**src/rtl/mac_dot_sequencer.sv**
```systemverilog
// -----------------------------------------------------------------------------
// mac_dot_sequencer
//
// Sequences one dot product  acc = e_in + sum(a_i * b_i)  (mod 2^16) through an
// external multiply-add PE. The block does not multiply. For each term it
// fetches an operand pair from the stream and issues a single a*b+c request to
// the PE. It then waits for the PE to signal completion and folds the result
// back into the accumulator. When all terms are done, the result is offered on
// the output handshake, reduced mod 2^LOGQ.
//
// Handshakes (valid/ready): a transfer happens on the rising edge where both
// valid and ready are high. The producer holds its data stable while valid is
// high and ready is low. Ready never depends combinationally on valid.
//
// Ports
//   clk, rstn          clock, asynchronous active-low reset
//   start, len, e_in   job request (sampled only in IDLE)
//   s_valid/s_ready    operand stream handshake, payload s_a (8b), s_b (16b)
//   pe_en              one-cycle start pulse to the PE
//   pe_a/pe_b/pe_c     PE operands (multiplicand, multiplier, addend = acc)
//   pe_result/pe_done  PE sum and one-cycle completion pulse
//   out_valid/out_ready, out_data   result handshake
//   busy               high whenever the sequencer is not idle
//   dbg_state          current FSM state encoding, for observation only
// -----------------------------------------------------------------------------
module mac_dot_sequencer #(
  parameter int LEN_W = 11,
  parameter int LOGQ  = 16
) (
  input  logic             clk,
  input  logic             rstn,
  input  logic             start,
  input  logic [LEN_W-1:0] len,
  input  logic [15:0]      e_in,
  input  logic             s_valid,
  output logic             s_ready,
  input  logic [7:0]       s_a,
  input  logic [15:0]      s_b,
  output logic             pe_en,
  output logic [7:0]       pe_a,
  output logic [15:0]      pe_b,
  output logic [15:0]      pe_c,
  input  logic [15:0]      pe_result,
  input  logic             pe_done,
  output logic             out_valid,
  input  logic             out_ready,
  output logic [15:0]      out_data,
  output logic             busy,
  output logic [2:0]       dbg_state
);

  typedef enum logic [2:0] {
    S_IDLE  = 3'd0,
    S_FETCH = 3'd1,
    S_ISSUE = 3'd2,
    S_WAIT  = 3'd3,
    S_OUT   = 3'd4
  } state_t;

  // Low LOGQ bits set; the reduction is applied only at the output so the
  // accumulator always carries the full 16-bit PE result.
  localparam logic [15:0] OUT_MASK = 16'((32'h1 << LOGQ) - 32'h1);

  state_t           state;
  logic [15:0]      acc;
  logic [LEN_W-1:0] cnt;
  logic [7:0]       op_a;
  logic [15:0]      op_b;

  always_ff @(posedge clk or negedge rstn) begin
    if (!rstn) begin
      state <= S_IDLE;
      acc   <= '0;
      cnt   <= '0;
      op_a  <= '0;
      op_b  <= '0;
    end else begin
      case (state)
        S_IDLE: begin
          if (start) begin
            acc   <= e_in;
            cnt   <= len;
            // An empty dot product is just the error term.
            state <= (len == '0) ? S_OUT : S_FETCH;
          end
        end

        S_FETCH: begin
          if (s_valid) begin
            op_a  <= s_a;
            op_b  <= s_b;
            state <= S_ISSUE;
          end
        end

        S_ISSUE: begin
          state <= S_WAIT;
        end

        S_WAIT: begin
          // The op registers and acc stay untouched until this point, so the
          // PE sees stable operands for its whole latency.
          if (pe_done) begin
            acc   <= pe_result;
            cnt   <= cnt - LEN_W'(1);
            state <= (cnt == LEN_W'(1)) ? S_OUT : S_FETCH;
          end
        end

        S_OUT: begin
          if (out_ready) begin
            state <= S_IDLE;
          end
        end

        default: begin
          state <= S_IDLE;
        end
      endcase
    end
  end

  // Pure decodes of the state register: no input reaches these outputs
  // combinationally, and async reset clears them immediately.
  assign s_ready   = (state == S_FETCH);
  assign pe_en     = (state == S_ISSUE);
  assign out_valid = (state == S_OUT);
  assign busy      = (state != S_IDLE);
  assign dbg_state = state;

  assign pe_a     = op_a;
  assign pe_b     = op_b;
  assign pe_c     = acc;
  assign out_data = acc & OUT_MASK;

endmodule

```
**config.mk**
```make
export PLATFORM = ihp-sg13g2
export DESIGN_NAME = mac_dot_sequencer
export DESIGN_NICKNAME = d
export VERILOG_FILES = /design/src/rtl/mac_dot_sequencer.sv
export SDC_FILE = /design/constraint.sdc
export NUM_CORES = 1
export LEC_CHECK = 0
export BUFFER_PORTS_ARGS = -buffer_cell sg13g2_buf_2
export CORE_MARGIN = 20
export CORE_UTILIZATION = 49
export DETAILED_ROUTE_END_ITERATION = 7
export PLACE_DENSITY = 0.82
export SLEW_MARGIN = 30
export SYNTH_ARGS = -nofsm -noshare
export SYNTH_HDL_FRONTEND = slang
export SYNTH_SLANG_ARGS = --single-unit
```
**constraint.sdc**
```tcl
create_clock -name clk -period 1.15 [get_ports clk]
set_input_delay 0 -clock clk [delete_from_list [all_inputs] [get_ports clk]]
set_output_delay 0 -clock clk [all_outputs]
set_load 0.03 [all_outputs]
```
Word level (Yosys, flattened, before mapping)
Index checks and enable logic that the tools add are counted.
W data, S select, Z words.
{"block": "word_totals", "reg_bits": 54, "inputBits": 73, "output_inout_bits": 63, "word_cells": 35}
{"block": "classes", "add_sub_neg": 1, "eq_ne": 9, "mux": 13, "n_reduce_logical": 7}
{"cell": "$mux W16", "n": 2}
{"cell": "$pmux W16 S2", "n": 1}
{"cell": "$mux W11", "n": 2}
{"cell": "$pmux W11 S2", "n": 1}
{"cell": "$mux W3", "n": 6}
{"cell": "$pmux W3 S5", "n": 1}
{"cell": "$eq A11 B1 Y1 const B", "n": 1}
{"cell": "$logic_not A11 Y1", "n": 1}
{"cell": "$sub A11 B1 Y11 const B", "n": 1}
{"cell": "$eq A3 B2 Y1 const B", "n": 2}
{"cell": "$ne A2 B2 Y1 const B", "n": 3}
{"cell": "$reduce_and A4 Y1", "n": 1}
{"cell": "$eq A3 B1 Y1 const B", "n": 1}
{"cell": "$eq A3 B3 Y1 const B", "n": 1}
{"cell": "$logic_not A3 Y1", "n": 1}
{"cell": "$reduce_and A3 Y1", "n": 1}
{"cell": "$reduce_bool A3 Y1", "n": 1}
{"cell": "$ne A2 B1 Y1 const B", "n": 1}
{"cell": "$reduce_and A2 Y1", "n": 1}
{"cell": "$reduce_bool A2 Y1", "n": 1}

Depth between registers and ports, before layout
Gate-level depths: netlist (run 1).
{"block": "depth", "depth_word": 4, "depth_mapped": 7, "ltp_nobuf": 4}

Worst setup path before layout (run 1)
Ideal clock, no wire load.
{"block": "synth_path", "path_kind": "reg2reg", "startpoint": "register state[0] (netlist: dbg_state[0])", "endpoint": "register op_a[1] (netlist: pe_a[1])", "setup_ns": 0.122, "arrival_time_ns": 1.172, "required_ns": 1.028, "setup_slack_ns": -0.145, "path_stages_with_launch": 8, "n_path_buf": 3, "synth_period_minus_slack_ns": 1.295, "path_cell_list": "dfrbpq_1 > buf_8 > nor2b_2 > nor2b_2 > and2_1 > buf_8 > buf_8 > mux2_1"}
{"block": "synth_between", "elab_chain_len": 2}
{"element": "from (decl)", "line_no": "64", "rtl": "state_t state;"}
{"element": "from (signal assigned)", "line_no": "84", "rtl": "state <= (len == '0) ? S_OUT : S_FETCH;"}
{"element": "from (signal assigned)", "line_no": "106", "rtl": "state <= (cnt == LEN_W'(1)) ? S_OUT : S_FETCH;"}
{"element": "$eq A3 B1 Y1"}
{"element": "named net s_ready", "line_no": "36", "rtl": "output logic s_ready,"}
{"element": "$reduce_and A2 Y1 (no source line)"}
{"element": "to (signal assigned)", "line_no": "75", "rtl": "op_a <= '0;"}
{"element": "to (signal assigned)", "line_no": "90", "rtl": "op_a <= s_a;"}
{"element": "to (decl)", "line_no": "67", "rtl": "logic [7:0] op_a;"}
The timed path passes the listed nets, and every way through them passes these cells.
A chain may end at the register's enable or synchronous reset.

Worst setup path after layout (run 1)
{"block": "layout_path", "startpoint": "register state[0] (netlist: dbg_state[0])", "endpoint": "register op_b[2] (netlist: pe_b[2])"}
{"block": "layout_between", "elab_chain_len": 2}
{"element": "$eq A3 B1 Y1", "line_no": "78", "rtl": "case (state)"}
{"element": "$reduce_and A2 Y1 (no source line)"}
{"element": "to (signal assigned)", "line_no": "76", "rtl": "op_b <= '0;"}
{"element": "to (signal assigned)", "line_no": "91", "rtl": "op_b <= s_b;"}
{"element": "to (decl)", "line_no": "68", "rtl": "logic [15:0] op_b;"}
No other way between the ends.

==> results of run 1 <==
-- per-layer routing --
metal   global-route usage, %  wire length (um)  vias up  share of wire, %
Metal1                      -                 -     1316                 -
Metal2                  22.13              6791     1144                55
Metal3                  12.14              5275       73                43
Metal4                      0               319        4               2.6
Metal5                      0                18        -              0.15
-- area by class of cell --
class / count / area, um2 / area share, %
Sequential cell: 54 / 2649 / 37.44
Timing Repair Buffer: 205 / 2101 / 29.69
Multi-Input combinational cell: 163 / 2088 / 29.51
Clock buffer: 14 / 166.9 / 2.359
Inverter: 11 / 59.88 / 0.8462
Clock inverter: 2 / 10.89 / 0.1538
-- timing repair --
action / in CTS / in global routing
hold buffers: 29 / 1
endpoints found under the setup margin: 0 / 45
gates resized for setup: 0 / 3
endpoints found under the hold margin: 29 / 3
setup buffers: 0 / 0
-- registers in the layout, summed over array words and instances, names as in the netlist --
name and count:
pe_a 8, dbg_state 3, pe_b 16, cnt 11
out_data 16
-- final timing paths --
| kind | slack, ps | start | to |
|---|---|---|---|
| min in group asynchronous | 390 | rstn | dbg_state[0] |
| worst max register to register | 70 | dbg_state[0] | pe_b[2] |
| max in group asynchronous | 350 | rstn | pe_a[5] |
| worst min register to register | 320 | pe_b[12] | pe_b[12] |
| worst min-delay path | 20 | len[5] | cnt[5] |
| worst max-delay path | 70 | dbg_state[0] | pe_b[2] |
-- worst max-delay path: stages, from the launching register on --
cell,delay [ps]
dfrbpq_2,230
nor2b_2,120
nor2b_2,120
and2_2,170
buf_4,160
mux2_1,180
-- through the flow --
stage	hold slack, ps	cell area, um2
after floorplan	97.01	5135
after global placement	189.7	6401
after detailed placement	190.0	6401
after CTS	1.235	7053
after global routing	4.412	7076
final	18.10	7076
-- kinds of logic (layout without fill, tap and decap cells) --
kind of cell	after synthesis	after routing	synth area share, %
flops	54	54	51.76
mux	58	58	20.59
simple gates	67	67	12.71
buf+inv	42	232	7.491
compound gates	38	38	7.447
-- cell usage after synthesis, drive strengths merged, types with 4 or more instances --
master	count	area share (%)
dfrbpq	54	52
a21oi	6	1.1
nand2b	5	0.89
buf	31	6.3
a22oi	11	2.3
mux2	58	21
nor4	8	1.9
nand3b	4	0.99
nor2	15	2.1
o21ai	17	3.0
inv	11	1.2
nor2b	8	1.6
nand2	6	0.85
and2	6	1.1
-- power groups by stage --
stage | clock, mW | sequential (mW) | combinational [mW]
floorplan | 0 | 4.84 | 2.24
global placement | 0 | 4.27 | 4.05
detailed placement | 0 | 4.29 | 4.12
CTS | 0.759 | 4.26 | 4.20
global route | 0.817 | 4.35 | 4.48
finish | 0.734 | 4.28 | 4.20
==> impl_metrics.csv, run 1 <==
group,metric,value,unit
outcome,outcome,"finished clean",
placed_design,pre_cts_slack,26.60,ps
floorplan,fp.dieW,142.1,um
sta,slew_headroom,88.44,%
synth,syn_inst,259,
floorplan,row_count,26,
route,detail-route-antenna-nets,0,
power_and_ir_drop,seq_power_share,46.4,%
synth,synthFlopType,"dfrbpq_1",
placed_design,dpl.cell_count,403,
cells_and_area,antenna_cells,0,
placed_design,place.gp.congestion,0.5704,
sta,fin_crit,1081,ps
clocking,h-tree-depth,3,
power_and_ir_drop,combPwrFrac,45.6,%
route,drtPass1Iterations,5,
placed_design,io_buffers,135,
cells_and_area,final_cell_mix,"buf_2 (141), mux2_1 (58), dfrbpq_1 (52), buf_1 (31), dlygate4sd3_1 (30)",
cells_and_area,finalNonFillerCells,449,
synth,ys_seq_area_share,51.76,%
setup_path,worstPathMaxFanout,8,
power_and_ir_drop,p_leak,237.9,nW
power_and_ir_drop,p_clk_share,8.0,%
min_path,whs_path_depth,3,
power_and_ir_drop,total_power,9.215,mW
cells_and_area,drive_gt1_share,37.19,%
floorplan,num_io_pins,136,
grt,grt_max_degree,9,
sta,fin_setup_tns,0,ps
sta,fin_skew,5.130,ps
route,drc,0,
sta,finalWorstSetupSlack,68.72,ps
power_and_ir_drop,switching_share,33.81,%
power_and_ir_drop,power.switching,3.116,mW
route,vias,2537,
setup_path,cp-start-kind,"flop",
route,routedWlPerCell,27.63,um
sta,maxSlewViolCount,0,
synth,syn_nets,332,
floorplan,die_area,20200,um2
power_and_ir_drop,pwr_density_cell,1302,nW/um2
synth,netlist_area,5111,um2
min_path,hold_class,"input pin to flop",
grt,grt_pass1_wl,18390,um
setup_path,cp.arrival,1200,ps
clocking,cts.sinks,54,
floorplan,core-area,10000,um2
floorplan,die_y,142.1,um
cells_and_area,layout_commonest_cell,"buf_2",
clocking,cts-root-buf,"buf_4",
synth,avgSynthCellArea,19.73,um2
route,initialDrtViolationCount,187,
floorplan,nWellTaps,0,
clocking,path_clk_slew,50,ps
setup_path,endpoint_kind,"flop",
sta,hold_viol,0,
route,vias_per_cell,5.650,
flow_run,maxCapViolations,0,
sta,tightestPinTransition,289.9,ps
grt,grt.overflow.total,0,
sta,drv_fanout,0,
grt,grt_usage,8.253,%
clocking,clk_path_buf_depth,2,
setup_path,reg2reg_depth,5,
clocking,clock_latency,230,ps
grt,grt_pass1_vias,2684,
cells_and_area,n_fill_cell,461,
sta,fmax,0.9248,GHz
setup_path,crit_type,"flop to flop",
floorplan,initial_core_util,51.11,%
setup_path,worstPathRequired,1260,ps
power_and_ir_drop,peakVddDrop,10.18,mV
placed_design,hpwl,9793,um
cells_and_area,fin_nets,517,
synth,synth_cell_types,30,
route,wirelength,12400,um
cells_and_area,fin_util,70.75,%
clocking,cts_tree,"done",
cells_and_area,area_growth,38.45,%
sta,setup_viol,0,
sta,period_share,94.02,%
clocking,cts_buffers,9,
power_and_ir_drop,internal_power,6.099,mW
synth,yosysWarningCount,1,
grt,antenna_found_initial,0,
synth,ys_ff_latch,54,
Power figures use the tool's default switching activity.
==> run 2: changes to the inputs <==
CORE_ASPECT_RATIO = 1.2   (was unset)
==> impl_metrics.csv, run 2 (synthesized netlist as in run 1, its figures left out) <==
group,metric,value,unit
outcome,outcome,"finished clean",
floorplan,num_io_pins,136,
floorplan,fp.dieW,133.2,um
cells_and_area,final_cell_mix,"buf_2 (143), mux2_1 (58), dfrbpq_1 (51), dlygate4sd3_1 (33), buf_1 (30)",
setup_path,worstPathRequired,1270,ps
placed_design,place.gp.congestion,0.5673,
route,drc,0,
floorplan,die_y,151.9,um
power_and_ir_drop,p_clk_share,8.1,%
placed_design,pre_cts_slack,28.52,ps
clocking,h-tree-depth,3,
flow_run,maxCapViolations,0,
setup_path,worstPathMaxFanout,8,
sta,drv_fanout,0,
setup_path,cp-start-kind,"flop",
sta,fin_crit,1114,ps
power_and_ir_drop,internal_power,6.093,mW
sta,fmax,0.8979,GHz
power_and_ir_drop,pwr_density_cell,1298,nW/um2
sta,tightestPinTransition,309.9,ps
sta,finalWorstSetupSlack,36.26,ps
power_and_ir_drop,power.switching,3.162,mW
route,routedLengthmetal2,7349,um
grt,grt.overflow.total,0,
min_path,hold_class,"input pin to flop",
cells_and_area,drive_gt1_share,37.39,%
route,detail-route-antenna-nets,0,
route,drtPass1Iterations,4,
power_and_ir_drop,combPwrFrac,45.8,%
sta,hold_viol,0,
grt,grt_pass1_wl,18990,um
clocking,clk_path_buf_depth,2,
power_and_ir_drop,total_power,9.255,mW
floorplan,core-area,9805,um2
route,wl_metal3,5561,um
grt,grt_usage,8.534,%
floorplan,initial_core_util,52.13,%
setup_path,cp.arrival,1230,ps
clocking,clock_latency,230,ps
placed_design,io_buffers,135,
sta,fin_skew,6.515,ps
setup_path,crit_type,"flop to flop",
setup_path,startpoint,"dbg_state[0]",
placed_design,dpl.cell_count,397,
clocking,cts.sinks,54,
placed_design,hpwl,9618,um
sta,period_share,96.85,%
route,vias,2506,
route,routed-wl-metal4,173,um
floorplan,nWellTaps,0,
power_and_ir_drop,peakVddDrop,10.95,mV
clocking,cts_tree,"done",
sta,setup_viol,0,
cells_and_area,antenna_cells,0,
grt,antenna_found_initial,0,
min_path,whs_path_depth,3,
grt,grt_max_degree,9,
cells_and_area,multi_input_area,2097,um2
sta,maxSlewViolCount,0,
cells_and_area,fin_nets,520,
power_and_ir_drop,switching_share,34.17,%
route,routedWlPerCell,28.95,um
cells_and_area,layout_commonest_cell,"buf_2",
route,wirelength,13080,um
route,initialDrtViolationCount,105,
power_and_ir_drop,seq_power_share,46.1,%
clocking,cts_buffers,9,
clocking,cts-root-buf,"buf_4",
floorplan,die_area,20240,um2
power_and_ir_drop,p_leak,229.7,nW
setup_path,endpoint_kind,"flop",
setup_path,reg2reg_depth,5,
min_path,min-delay-start,"len[9]",
clocking,path_clk_slew,50,ps
cells_and_area,finalNonFillerCells,452,
cells_and_area,area_growth,39.55,%
grt,grt_pass1_vias,2568,
cells_and_area,register_area,2651,um2
cells_and_area,n_fill_cell,417,
setup_path,r2r_start,"dbg_state[0]",
sta,whs,24.29,ps
floorplan,row_count,28,
route,vias_per_cell,5.544,
sta,slew_headroom,87.64,%
sta,fin_setup_tns,0,ps
==> run 2: changes by cell type in the layout (fill, tap and decap cells not counted) <==
cell / previous run / this run
dfrbpq_1: 52 / 51
buf_2: 141 / 143
and2_1: 5 / 6
nor4_2: 1 / 2
buf_1: 31 / 30
dfrbpq_2: 2 / 3
dlygate4sd3_1: 30 / 33
and2_2: 1 / 0
buf_4: 14 / 13
nor4_1: 7 / 6
==> run 2: layout make-up <==
| cell class | count | area share [%] |
|---|---|---|
| Clock buffer | 14 | 2.340 |
| Clock inverter | 2 | 0.1526 |
| Inverter | 11 | 0.8395 |
| Multi-Input combinational cell | 163 | 29.41 |
| Sequential cell | 54 | 37.17 |
| Timing Repair Buffer | 208 | 30.09 |
==> run 2: worst max-delay path, stage by stage (launching register included) <==
cell and delay, ps:
dfrbpq_2 220, nor2b_2 120, nor2b_2 110, and2_1 190, buf_4 180, mux2_1 170
==> run 2: path summary, 6_finish.rpt <==
path | slack (ps) | end
max reg2reg | 40 | pe_b[2]
min | 20 | cnt[9]
max in group asynchronous | 330 | pe_b[9]
max | 40 | pe_b[2]
min in group asynchronous | 380 | out_data[7]
min reg2reg | 320 | pe_a[7]
==> run 2: timing repair <==
action	in CTS	in global routing
endpoints found under the setup margin	0	25
endpoints found under the hold margin	32	1
resized for setup	0	10
hold buffers	32	1
setup buffers	0	6
==> run 2: power by group through the flow <==
stage                     combinational, mW  sequential (mW)  clock [mW]
after floorplan                        2.24             4.84           0
after global placement                 3.99             4.25           0
after detailed placement               4.08             4.26           0
after CTS                              4.16             4.23       0.760
after global routing                   4.51             4.33       0.834
final                                  4.24             4.27       0.746
==> run 2: routing by layer <==
metal   up-vias  GRT usage [%]  share of wire (%)
Metal1     1322              -                  -
Metal2     1152          22.47                 56
Metal3       32          12.77                 43
Metal4        0              0                1.3
Metal5        -              0                  0
==> run 2: stage by stage <==
stage	cell area [um2]	util (%)
floorplan	5135	-
global placement	6329	64.54
detailed placement	6329	64.54
CTS	7029	71.69
global route	7132	72.74
finish	7132	72.74
==> run 3: changes to the inputs <==
CTS_CLUSTER_DIAMETER = 80   (was unset)
SETUP_SLACK_MARGIN = 0.05   (was unset)
==> impl_metrics.csv, run 3 (synthesized netlist as in run 1, its figures left out) <==
group,metric,value,unit
outcome,outcome,"finished clean",
power_and_ir_drop,pwr_density_cell,1304,nW/um2
power_and_ir_drop,combPwrFrac,46.1,%
sta,drv_fanout,0,
min_path,whs_path_depth,3,
min_path,hold_class,"input pin to flop",
power_and_ir_drop,internal_power,6.120,mW
route,drc,0,
setup_path,reg2reg_slack,80,ps
grt,antenna_found_initial,0,
floorplan,die_area,20240,um2
floorplan,row_count,28,
setup_path,cp.arrival,1190,ps
setup_path,r2r-end,"pe_a[4]",
placed_design,place_area,6329,um2
power_and_ir_drop,p_leak,228.7,nW
cells_and_area,layout_commonest_cell,"buf_2",
sta,slew_headroom,86.99,%
placed_design,io_buffers,135,
setup_path,r2r_start,"dbg_state[0]",
sta,period_share,93.08,%
min_path,min-delay-start,"pe_done",
clocking,clk_path_buf_depth,2,
clocking,cts_buffers,9,
floorplan,initial_core_util,52.13,%
cells_and_area,stdcell_area,7154,um2
placed_design,hpwl,9618,um
floorplan,nWellTaps,0,
floorplan,die_y,151.9,um
setup_path,cp-start-kind,"flop",
route,routedWlPerCell,29.40,um
route,drtPass1Iterations,4,
setup_path,crit_type,"flop to flop",
grt,grt_usage,8.564,%
sta,whs,28.74,ps
grt,grt.overflow.total,0,
cells_and_area,final_cell_mix,"buf_2 (143), mux2_1 (58), dfrbpq_1 (51), dlygate4sd3_1 (33), buf_1 (30)",
grt,grt_max_degree,9,
clocking,cts_tree,"done",
route,vias,2537,
setup_path,endpoint_kind,"flop",
power_and_ir_drop,peakVddDrop,11.34,mV
sta,fin_skew,7.508,ps
power_and_ir_drop,total_power,9.331,mW
setup_path,worstPathMaxFanout,8,
sta,hold_viol,0,
power_and_ir_drop,power.switching,3.211,mW
cells_and_area,antenna_cells,0,
min_path,min_to,"dbg_state[2]",
sta,maxSlewViolCount,0,
sta,rsz0062_at_grt,"yes",
route,detail-route-antenna-nets,0,
power_and_ir_drop,switching_share,34.41,%
route,wirelength,13290,um
route,initialDrtViolationCount,118,
grt,grt_pass1_wl,19080,um
clocking,cts.sinks,54,
clocking,clock_latency,230,ps
sta,fin_crit,1070,ps
sta,fmax,0.9343,GHz
cells_and_area,drive_gt1_share,37.83,%
placed_design,place.gp.congestion,0.5673,
route,vias_per_cell,5.613,
clocking,path_clk_slew,50,ps
cells_and_area,area_growth,39.97,%
power_and_ir_drop,seq_power_share,45.8,%
clocking,h-tree-depth,3,
power_and_ir_drop,p_clk_share,8.1,%
cells_and_area,fin_nets,520,
floorplan,fp.dieW,133.2,um
flow_run,maxCapViolations,0,
setup_path,reg2reg_depth,5,
clocking,cts-root-buf,"buf_4",
sta,tightestPinTransition,326.1,ps
sta,setup_viol,0,
floorplan,core-area,9805,um2
setup_path,worstPathRequired,1270,ps
floorplan,num_io_pins,136,
grt,grt_pass1_vias,2586,
cells_and_area,fin_util,72.96,%
run 3: cell count changes in the layout (fill, tap and decap cells not counted):
| cell | before | now |
|---|---|---|
| and2_1 | 6 | 5 |
| and2_2 | 0 | 1 |
| buf_4 | 13 | 12 |
| buf_8 | 3 | 4 |
| nor4_1 | 6 | 5 |
| nor4_2 | 2 | 3 |
run 3: worst max-delay path by stage:
stage,to,cells after the start,from
2_1_floorplan,pe_a[1],7,dbg_state[0]
3_3_place_gp,cnt[7],7,dbg_state[2]
3_5_place_dp,cnt[9],6,dbg_state[2]
4_1_cts,pe_b[4],5,dbg_state[0]
5_1_grt,cnt[7],7,dbg_state[2]
6_report,pe_a[4],5,dbg_state[0]
run 3: final cells by class:
cell class | count | area [um2]
fillers | 414 | 2651
multi-input cells | 163 | 2110
flip-flops and latches | 54 | 2651
repair buffers | 208 | 2156
clock inverters | 2 | 10.89
inverters | 11 | 59.88
clock buffers | 14 | 166.9
run 3: critical path, stage by stage, from the launching register on:
cell	delay (ps)
dfrbpq_2	220
nor2b_2	120
nor2b_2	120
and2_2	160
buf_4	160
mux2_1	180
run 3: power groups by stage:
stage	clock, mW	combinational, mW	sequential (mW)
finish	0.757	4.30	4.27
global route	0.835	4.56	4.33
CTS	0.760	4.17	4.24
detailed placement	0	4.08	4.26
global placement	0	3.99	4.25
floorplan	0	2.24	4.84
run 3: what timing repair did:
item                       in CTS  in global routing
pin swaps                       1                  3
hold endpoints to repair       32                  1
setup endpoints to repair      23                 33
resized for setup               4                  9
hold buffers                   32                  1
cloned                          0                  0
setup buffers                   0                  7
run 3: through the flow:
stage	std cells	setup TNS [ps]	setup WS [ps]
after global routing	452	-7.177	-7.177
after global placement	397	0	80.37
after detailed placement	397	0	28.52
final	452	0	79.63
after floorplan	259	-1361	-68.07
after CTS	445	0	38.53
run 3: metal layers:
metal	routed length [um]	GRT usage (%)	up-vias	part of all wire, %
Metal1	-	-	1322	-
Metal2	7590	22.58	1182	57
Metal3	5587	12.79	33	42
Metal4	111	0	0	0.84
Metal5	0	0	-	0
